[src/rtl/mux_2to1.sv]
// Width-parameterized 2:1 selector with a combinational output and an
// optional one-cycle registered copy for pipelined datapath use.
module mux_2to1 #(
  parameter int n = 32
) (
  input  logic         clk,
  input  logic         reset,
  input  logic         select,
  input  logic [n-1:0] data1,
  input  logic [n-1:0] data2,
  input  logic         en,
  output logic [n-1:0] dataOut,
  output logic [n-1:0] dataOutReg
);

  logic [n-1:0] w_sel;
  logic [n-1:0] r_out;

  // Conditional operator keeps per-bit X-merging when select is unknown.
  assign w_sel   = select ? data2 : data1;
  assign dataOut = w_sel;

  always_ff @(posedge clk) begin
    if (reset) begin
      r_out <= '0;
    end else if (en) begin
      r_out <= w_sel;
    end
  end

  assign dataOutReg = r_out;

endmodule

[config.mk]
export PLATFORM = ihp-sg13g2
export DESIGN_NAME = mux_2to1
export DESIGN_NICKNAME = d
export VERILOG_FILES = /design/src/rtl/mux_2to1.sv
export SDC_FILE = /design/constraint.sdc
export NUM_CORES = 1
export LEC_CHECK = 0
export ABC_CLOCK_PERIOD_IN_PS = 1000
export BUFFER_PORTS_ARGS = -buffer_cell sg13g2_buf_2
export CAP_MARGIN = 20
export CELL_PAD_IN_SITES_DETAIL_PLACEMENT = 1
export CELL_PAD_IN_SITES_GLOBAL_PLACEMENT = 2
export CORE_ASPECT_RATIO = 1.25
export CORE_MARGIN = 25
export CORE_UTILIZATION = 28
export CTS_CLUSTER_SIZE = 6
export DETAILED_ROUTE_END_ITERATION = 6
export GPL_TIMING_DRIVEN = 0
export PLACE_DENSITY = 0.79
export SLEW_MARGIN = 0
export SYNTH_ARGS = -nofsm -noshare
export SYNTH_HDL_FRONTEND = slang
export SYNTH_SLANG_ARGS = --single-unit
[constraint.sdc]
create_clock -name clk -period 1 [get_ports clk]
set_input_delay 0.15 -clock clk [delete_from_list [all_inputs] [get_ports clk]]
set_output_delay 0.15 -clock clk [all_outputs]
set_load 0.02 [all_outputs]
==> Word-level counts from Yosys, hierarchy flattened <==
Index checks and enable logic that the tools add are counted.
{ "word_totals": {"ff_bits": 32, "input_bits": 68} }
{ "op_classes": {"mux": 1} }
{ "op_table": {"columns": ["cell", "n"], "rows": [
  ["2-to-1 mux 32 bit", 1]
]} }

==> Logic depth before layout (Yosys ltp) <==
Gate-level depths: netlist (run 1).
{ "logic_depth": {"word_depth": 1, "ltp_mapped": 5, "ltp_nobuf": 3} }

==> Worst setup path before layout (run 1) <==
Ideal clock, no wire load.
{ "synth_path": {"path_type": "input port to flip-flop", "from": "input select", "to": "register r_out[0], in the netlist dataOutReg[0]", "t_arrival_ns": 0.684, "slack_ns": 0.194, "cell_stages": 5, "n_path_buf": 2, "cell_sequence": "buf_16 buf_16 mux2_1 mux2_1 nor2b_1"} }
{ "synth_between": {"elab_chain_len": 1} }
{ "synth_lines": {"columns": ["item", "line", "rtl"], "rows": [
  ["from (decl)", "8", "input logic select,"],
  ["2-to-1 mux 32 bit", "20", "assign w_sel = select ? data2 : data1;"],
  ["net dataOut[0]", "12", "output logic [n-1:0] dataOut,"],
  ["to (signal assigned)", "27", "r_out <= w_sel;"],
  ["to (decl)", "17", "logic [n-1:0] r_out;"]
]} }
The timed path passes the listed nets, and every way through them passes these cells.
A chain may end at the register's enable or synchronous reset.

==> Worst setup path in the final report (run 1) <==
{ "layout_path": {"from": "input select", "to": "output dataOut[3]"} }
{ "layout_between": {"elab_chain_len": 1} }
{ "layout_lines": {"columns": ["item", "line"], "rows": [
  ["2-to-1 mux 32 bit", "20"],
  ["to (decl)", "12"]
]} }
Every way passes these cells.

==> results of run 1 <==
through the flow:
stage          instance area (um^2)  cells  setup WS, ns  hold WS [ns]
6_report                       4870    318         0.101        0.0932
5_1_grt                        4870    318        0.0551        0.0863
3_5_place_dp                   4740    309       -0.0895         0.333
3_3_place_gp                   4670    300         0.179         0.329
2_1_floorplan                  3510    172         0.194         0.300
4_1_cts                        4870    318        0.0775        0.0906
power by group:
part	internal (mW)	total, mW	switching, mW
clock network	0.328	0.625	0.296
registers	1.83	1.85	0.0238
logic	0.376	0.680	0.304
worst reg2reg max path, stage delays in order (launching register included):
cell and delay (ns):
dfrbpq_1 0.19, mux2_1 0.11, nor2b_1 0.11
final cells by class:
class / count / area, um^2 / area share
buffer: 12 / 258 / 0.0529
clock buffer: 9 / 131 / 0.0268
multi-input combinational: 96 / 1450 / 0.298
sequential: 32 / 1570 / 0.322
tie: 32 / 232 / 0.0477
timing repair buffer: 137 / 1230 / 0.253
cell families after synthesis:
| family | after synthesis | share of synthesized area |
|---|---|---|
| buffers and inverters | 12 | 0.0785 |
| flip-flops | 32 | 0.477 |
| multiplexers | 64 | 0.354 |
| other | 1 | 0.00221 |
| AND/OR/NAND/NOR | 32 | 0.0884 |
worst paths after layout:
| path | startpoint | end | slack [ns] |
|---|---|---|---|
| worst max register to register | dataOutReg[29] | dataOutReg[29] | 0.46 |
| worst min-delay path | reset | dataOutReg[30] | 0.09 |
| worst min register to register | dataOutReg[26] | dataOutReg[26] | 0.38 |
| worst max-delay path | select | dataOut[3] | 0.10 |
metal layers:
metal   global-route usage  vias up  part of all wire
Metal5                   0        -                 0
Metal1                   -      839                 -
Metal4                   0        0           0.00070
Metal2               0.139      633              0.56
Metal3              0.0860        4              0.44
placed cells by master (no fill, tap or decap), drive strengths merged:
cell,instances
buf,158
dfrbpq,32
mux2,64
nor2b,32
tiehi,32
repair_timing:
item	CTS	global route
setup buffers	0	0
resized for setup	3	0
endpoints found under the setup margin	15	0
hold buffers	0	0
==> out/metrics.cfg, run 1 <==
[run]
max-cap-violations = 0

[timing]
final.setup.tns_ns = 0
hold_viol_final = 0
fmax_ghz = 1.11
slew_headroom = 0.899
worstMarginPinSlew_ns = 0.254
rsz0062_at_grt = false
skew_ns = 0
finalCriticalPeriod_ns = 0.899
finalCritPeriodShare = 0.899
setup_viol = 0
maxSlewViolCount = 0
drv_fanout = 0

[critical_path]
cp-end-kind = output port
critical_path.slowest_cell = mux2_1
crit_required_ns = 0.85
crit_buf_inv = 4
path_cells = buf_16, buf_16, buf_2, mux2_1, buf_2
cpLargestDelayFamily = buffers and inverters
r2r_cells = 2
max_stage_delay_ns = 0.21
critical_path_depth = 5
worst_setup_path_start_kind = primary input
crit_type = primary input to output port
crit_fanout = 8
worstPathArrival_ns = 0.75

[hold_path]
hp-class = primary input to flop
hold_path_depth = 2

[place]
place.gp.congestion = 0.585
io_buffers = 128
dpl.hpwl_um = 8810

[route]
drt_wl_total_um = 9970
via_per_inst = 4.64
wl_metal3_um = 4400
first_pass_iters = 4
drtAntennaViolNets = 0
wl_metal2_um = 5560
drc_errors = 0
via_count = 1476
drt_iter0_markers = 70
wl_per_cell_um = 31.3
wl_metal4_um = 7

[synth]
synth_area_um2 = 3280
synthFlopType = dfrbpq_1
synth.top_cell.area_share = 0.477
yosysUniqueCellTypes = 8
synth_top_area_cell = dfrbpq_1
ys_top_cells_by_count = 64 x mux2_1, 32 x dfrbpq_1, 32 x nor2b_1, 4 x buf_1, 4 x buf_16
netlist_instances = 141
synth_seq_area_share = 0.477
yosysMostFrequentCell = mux2_1
synthTopCellsByArea = dfrbpq_1 48%, mux2_1 35%, nor2b_1 8.8%
yosysWarnings = 1
avgSynthCellArea_um2 = 23.3
ys_seq_elements = 32

[clock_network]
clk_latency_ns = 0.22
cts.path.max_buffers = 2
cts_buffers = 9
h-tree-depth = 3
clock_sinks = 32
clockRootBuffer = buf_4
path_clk_slew_ns = 0.04
cts_tree = done

[global_routing]
first_global_vias = 1700
grt_use_total = 0.0545
grt_antenna_before_repair = 0
grt_max_degree = 9
grt_pass1_wl_um = 14100
grt-ovfl-total = 0

[run_status]
outcome = finished clean

[power]
peakVddDrop_v = 0.00382
power_mw = 3.16
cellLeakagePower_nw = 406
p_per_area_nw_per_um2 = 648

[floorplanning]
start_util = 0.292
core_area_um2 = 11200
taps = 0
die_h_um = 171
rows = 31
ios = 132
die_w_um = 147
fp.dieArea_um2 = 25100

[cells_and_area]
syn_to_final_growth_pct = 48.3
drive_above_1_share = 0.465
post-route-util = 0.433
fin_nets = 388
antenna_cells = 0
largest_reg_flops = 32
fill_cells = 788

Power figures use the tool's default switching activity.
==> run 2: changes to the inputs <==
--- a/config.mk
+++ b/config.mk
@@ -16,7 +16,7 @@
 export CTS_CLUSTER_SIZE = 6
 export DETAILED_ROUTE_END_ITERATION = 6
 export GPL_TIMING_DRIVEN = 0
-export PLACE_DENSITY = 0.79
+export PLACE_DENSITY = 0.89
 export SLEW_MARGIN = 0
 export SYNTH_ARGS = -nofsm -noshare
 export SYNTH_HDL_FRONTEND = slang
==> out/metrics.cfg, run 2 (synthesized netlist as in run 1, its figures left out) <==
[cells_and_area]
largest_reg_flops = 32  ; unchanged
fill_cells = 796  ; +1.0%
final_cell_mix = 133 x buf_2, 64 x mux2_1, 32 x nor2b_1, 32 x dfrbpq_1, 32 x tiehi
syn_to_final_growth_pct = 48.3  ; unchanged
antenna_cells = 0  ; unchanged
design_area_um2 = 4870  ; unchanged
register_area_um2 = 1570  ; unchanged
drive_above_1_share = 0.465  ; unchanged
multi_input_area_um2 = 1450  ; unchanged
fin_nets = 388  ; unchanged
final_cells = 318  ; unchanged
layout_commonest_cell = buf_2

[timing]
skew_ns = 0  ; unchanged
maxSlewViolCount = 0  ; unchanged
fmax_ghz = 1.11  ; -0.11%
hold_viol_final = 0  ; unchanged
slew_headroom = 0.897  ; -0.00178
fin_ws_ns = 0.0998  ; -0.000981 ns
finalCritPeriodShare = 0.900  ; +0.000981
finalCriticalPeriod_ns = 0.900  ; +0.000981 ns
worstMarginPinSlew_ns = 0.258  ; +0.00446 ns
drv_fanout = 0  ; unchanged
rsz0062_at_grt = false
setup_viol = 0  ; unchanged
holdWs_ns = 0.0957  ; +0.00250 ns

[floorplanning]
core_area_um2 = 11200  ; unchanged
start_util = 0.292  ; unchanged
ios = 132  ; unchanged
die_w_um = 147  ; unchanged
taps = 0  ; unchanged
fp.dieArea_um2 = 25100  ; unchanged
die_h_um = 171  ; unchanged
rows = 31  ; unchanged

[critical_path]
critical_path_depth = 5  ; unchanged
r2r_start = dataOutReg[23]
worst_setup_path_start_kind = primary input
max_stage_delay_ns = 0.21  ; about the same
crit_type = primary input to output port
worstPathArrival_ns = 0.75  ; about the same
path_cells = buf_16, buf_16, buf_2, mux2_1, buf_2
cpLargestDelayFamily = buffers and inverters
critical_path.slowest_cell = mux2_1
crit_fanout = 8  ; unchanged
r2r_cells = 2  ; unchanged
crit_required_ns = 0.85  ; about the same
cp-end-kind = output port
reg2reg_slack_ns = 0.48  ; +0.02 ns
crit_buf_inv = 4  ; unchanged
reg2reg_to = dataOutReg[23]

[power]
peakVddDrop_v = 0.00397  ; +4.1%
cellLeakagePower_nw = 402  ; -1.1%
power_mw = 3.15  ; -0.14%
p_per_area_nw_per_um2 = 647  ; -0.14%

[route]
first_pass_iters = 4  ; unchanged
drc_errors = 0  ; unchanged
wl_per_cell_um = 31.0  ; -1.1%
drtAntennaViolNets = 0  ; unchanged
via_count = 1483  ; +0.47%
drt_iter0_markers = 47  ; -33%
via_per_inst = 4.66  ; +0.47%
drt_wl_total_um = 9860  ; -1.1%

[clock_network]
cts_tree = done
clockRootBuffer = buf_4
cts_buffers = 9  ; unchanged
path_clk_slew_ns = 0.04  ; about the same
clk_latency_ns = 0.22  ; about the same
clock_sinks = 32  ; unchanged
post_cts.repair.setup_buffers = 0  ; unchanged
h-tree-depth = 3  ; unchanged
cts.path.max_buffers = 2  ; unchanged

[global_routing]
grt_use_total = 0.0540  ; -0.000560
grt_antenna_before_repair = 0  ; unchanged
grt-ovfl-total = 0  ; unchanged
grt_max_degree = 9  ; unchanged
grt_pass1_wl_um = 14000  ; -0.92%
first_global_vias = 1797  ; +5.7%

[place]
preCtsSetupSlack_ns = -0.0858  ; +0.00372 ns
dpl.hpwl_um = 8700  ; -1.2%
dpl-instance-area_um2 = 4740  ; unchanged
io_buffers = 128  ; unchanged
placed_cells = 309  ; unchanged
place.gp.congestion = 0.580  ; -0.87%

[hold_path]
hold_path_depth = 2  ; unchanged
worstHoldEndpoint = dataOutReg[30]
min_from = reset
hp-class = primary input to flop

[run_status]
outcome = finished clean

[run]
max-cap-violations = 0  ; unchanged

run 2: cell counts in the layout (fill, tap and decap cells not counted):
Identical to the previous run, type by type.
run 2: power by group:
| group | total, mW | internal (mW) | switching, mW |
|---|---|---|---|
| sequential | 1.85 | 1.83 | 0.0239 |
| clock | 0.621 | 0.328 | 0.292 |
| combinational | 0.679 | 0.376 | 0.303 |
| total | 3.15 | 2.53 | 0.619 |
run 2: worst register-to-register path, stage delays in order, from the launching register on:
cell	delay, ns
dfrbpq_1	0.19
mux2_1	0.11
nor2b_1	0.10
run 2: worst max path at each step:
stage | start | to
floorplan | select | dataOutReg[0]
global placement | en | dataOutReg[12]
detailed placement | select | dataOutReg[31]
CTS | select | dataOut[31]
global route | select | dataOut[31]
finish | select | dataOut[18]
run 2: through the flow:
step           setup TNS, ns   util
6_report                   0  0.433
5_1_grt                    0  0.433
4_1_cts                    0  0.433
3_5_place_dp           -2.25  0.421
3_3_place_gp               0  0.415
2_1_floorplan              0      -
run 2: metal layers:
metal,track usage,up-vias,wire length (um)
Metal2,0.129,651,5230
Metal3,0.0914,2,4630
Metal1,-,830,-
Metal5,0,-,0
Metal4,0,0,1
run 2: layout make-up:
class                           count  area share
Buffer                             12      0.0529
Clock buffer                        9      0.0268
Multi-Input combinational cell     96       0.298
Sequential cell                    32       0.322
Tie cell                           32      0.0477
Timing Repair Buffer              137       0.253
run 2: repair_timing:
action / 4_1_cts / 5_1_grt
hold buffers: 0 / 0
setup endpoints to repair: 24 / 0
resized for setup: 3 / 0
==> run 3: changes to the inputs <==
--- a/config.mk
+++ b/config.mk
@@ -11,7 +11,7 @@
 export CELL_PAD_IN_SITES_DETAIL_PLACEMENT = 1
 export CELL_PAD_IN_SITES_GLOBAL_PLACEMENT = 2
 export CORE_ASPECT_RATIO = 1.25
-export CORE_MARGIN = 25
+export CORE_MARGIN = 20
 export CORE_UTILIZATION = 28
 export CTS_CLUSTER_SIZE = 6
 export DETAILED_ROUTE_END_ITERATION = 6
==> out/metrics.cfg, run 3 (synthesized netlist as in run 1, its figures left out) <==
[place]
preCtsSetupSlack_ns = -0.0842  ; +0.00155 ns
dpl.hpwl_um = 8110  ; -6.8%
dpl-instance-area_um2 = 4740  ; unchanged
place.gp.congestion = 0.592  ; +2.1%
io_buffers = 128  ; unchanged
placed_cells = 309  ; unchanged

[hold_path]
min_from = reset
hold_path_depth = 2  ; unchanged
worstHoldEndpoint = dataOutReg[31]
hp-class = primary input to flop

[timing]
finalCriticalPeriod_ns = 0.904  ; +0.00401 ns
drv_fanout = 0  ; unchanged
worstMarginPinSlew_ns = 0.270  ; +0.0114 ns
finalCritPeriodShare = 0.904  ; +0.00401
skew_ns = 0  ; unchanged
rsz0062_at_grt = false
setup_viol = 0  ; unchanged
final.setup.tns_ns = 0  ; unchanged
slew_headroom = 0.892  ; -0.00453
maxSlewViolCount = 0  ; unchanged
fmax_ghz = 1.11  ; -0.44%
hold_viol_final = 0  ; unchanged
fin_ws_ns = 0.0958  ; -0.00401 ns

[critical_path]
crit_fanout = 8  ; unchanged
crit_required_ns = 0.85  ; about the same
reg2reg_to = dataOutReg[17]
worst_setup_path_start_kind = primary input
reg2reg_slack_ns = 0.48  ; about the same
crit_type = primary input to output port
r2r_start = dataOutReg[17]
crit_start = select
worstPathArrival_ns = 0.75  ; about the same
r2r_cells = 2  ; unchanged
cp-end-kind = output port

[floorplanning]
fp.dieArea_um2 = 22000  ; -12%
die_w_um = 137  ; -6.8%
taps = 0  ; unchanged
rows = 31  ; unchanged
core_area_um2 = 11300  ; +0.50%
ios = 132  ; unchanged
die_h_um = 161  ; -5.8%
start_util = 0.290  ; -0.00145

[clock_network]
cts.path.max_buffers = 2  ; unchanged
cts_tree = done
postCtsHoldBufs = 0  ; unchanged
path_clk_slew_ns = 0.04  ; about the same
clockRootBuffer = buf_4
clock_sinks = 32  ; unchanged
h-tree-depth = 3  ; unchanged
clk_latency_ns = 0.22  ; about the same
cts_buffers = 9  ; unchanged

[global_routing]
grt_antenna_before_repair = 0  ; unchanged
grt-ovfl-total = 0  ; unchanged
grt_max_degree = 9  ; unchanged
grt_pass1_wl_um = 13400  ; -4.3%
first_global_vias = 1751  ; -2.6%
grt_use_total = 0.0583  ; +0.00433

[power]
p_per_area_nw_per_um2 = 644  ; -0.40%
peakVddDrop_v = 0.00367  ; -7.7%
cellLeakagePower_nw = 407  ; +1.3%

[route]
via_count = 1471  ; -0.81%
drtAntennaViolNets = 0  ; unchanged
wl_per_cell_um = 29.4  ; -5.3%
via_per_inst = 4.63  ; -0.81%
first_pass_iters = 4  ; unchanged
drc_errors = 0  ; unchanged
drt_iter0_markers = 33  ; -30%
drt_wl_total_um = 9330  ; -5.3%

[cells_and_area]
largest_reg_flops = 32  ; unchanged
layout_commonest_cell = buf_2
drive_above_1_share = 0.465  ; unchanged
final_cell_mix = 133 x buf_2, 64 x mux2_1, 32 x nor2b_1, 32 x dfrbpq_1, 32 x tiehi
fin_nets = 388  ; unchanged
design_area_um2 = 4870  ; unchanged
final_cells = 318  ; unchanged
antenna_cells = 0  ; unchanged
syn_to_final_growth_pct = 48.3  ; unchanged

[run_status]
outcome = finished clean

[run]
max-cap-violations = 0  ; unchanged

run 3: what timing repair did:
action	4_1_cts	5_1_grt
hold endpoints to repair	0	0
setup buffers	0	0
setup endpoints to repair	19	0
gates resized for setup	3	0
run 3: worst max-delay path, stage by stage:
cell	delay [ns]
buf_16	0.06
buf_16	0.07
buf_2	0.15
mux2_1	0.22
buf_2	0.11
run 3: area by class of cell:
cell class,count,area [um^2]
sequential,32,1570
tie,32,232
clock buffer,9,131
timing repair buffer,137,1230
buffer,12,258
multi-input combinational,96,1450
fill,797,6430
run 3: report_power, final:
part	switching, mW	internal [mW]
clock network	0.284	0.328
registers	0.0244	1.83
logic	0.298	0.375
run 3: per-layer routing:
layer,GRT usage,routed length [um],vias up
Metal1,-,-,833
Metal2,0.149,5110,634
Metal3,0.0916,4200,4
Metal4,0,21,0
Metal5,0,0,-
run 3: worst max-delay path by stage:
stage                                end
after floorplan            dataOutReg[0]
after global placement    dataOutReg[16]
after detailed placement  dataOutReg[30]
after CTS                    dataOut[30]
after global routing         dataOut[30]
final                        dataOut[18]
run 3: stage by stage:
step	util	total power [mW]	hold slack (ns)
after floorplan	-	2.27	0.300
after global placement	0.413	2.53	0.340
after detailed placement	0.419	2.55	0.349
after CTS	0.431	3.18	0.116
after global routing	0.431	3.28	0.116
final	0.431	3.14	0.110
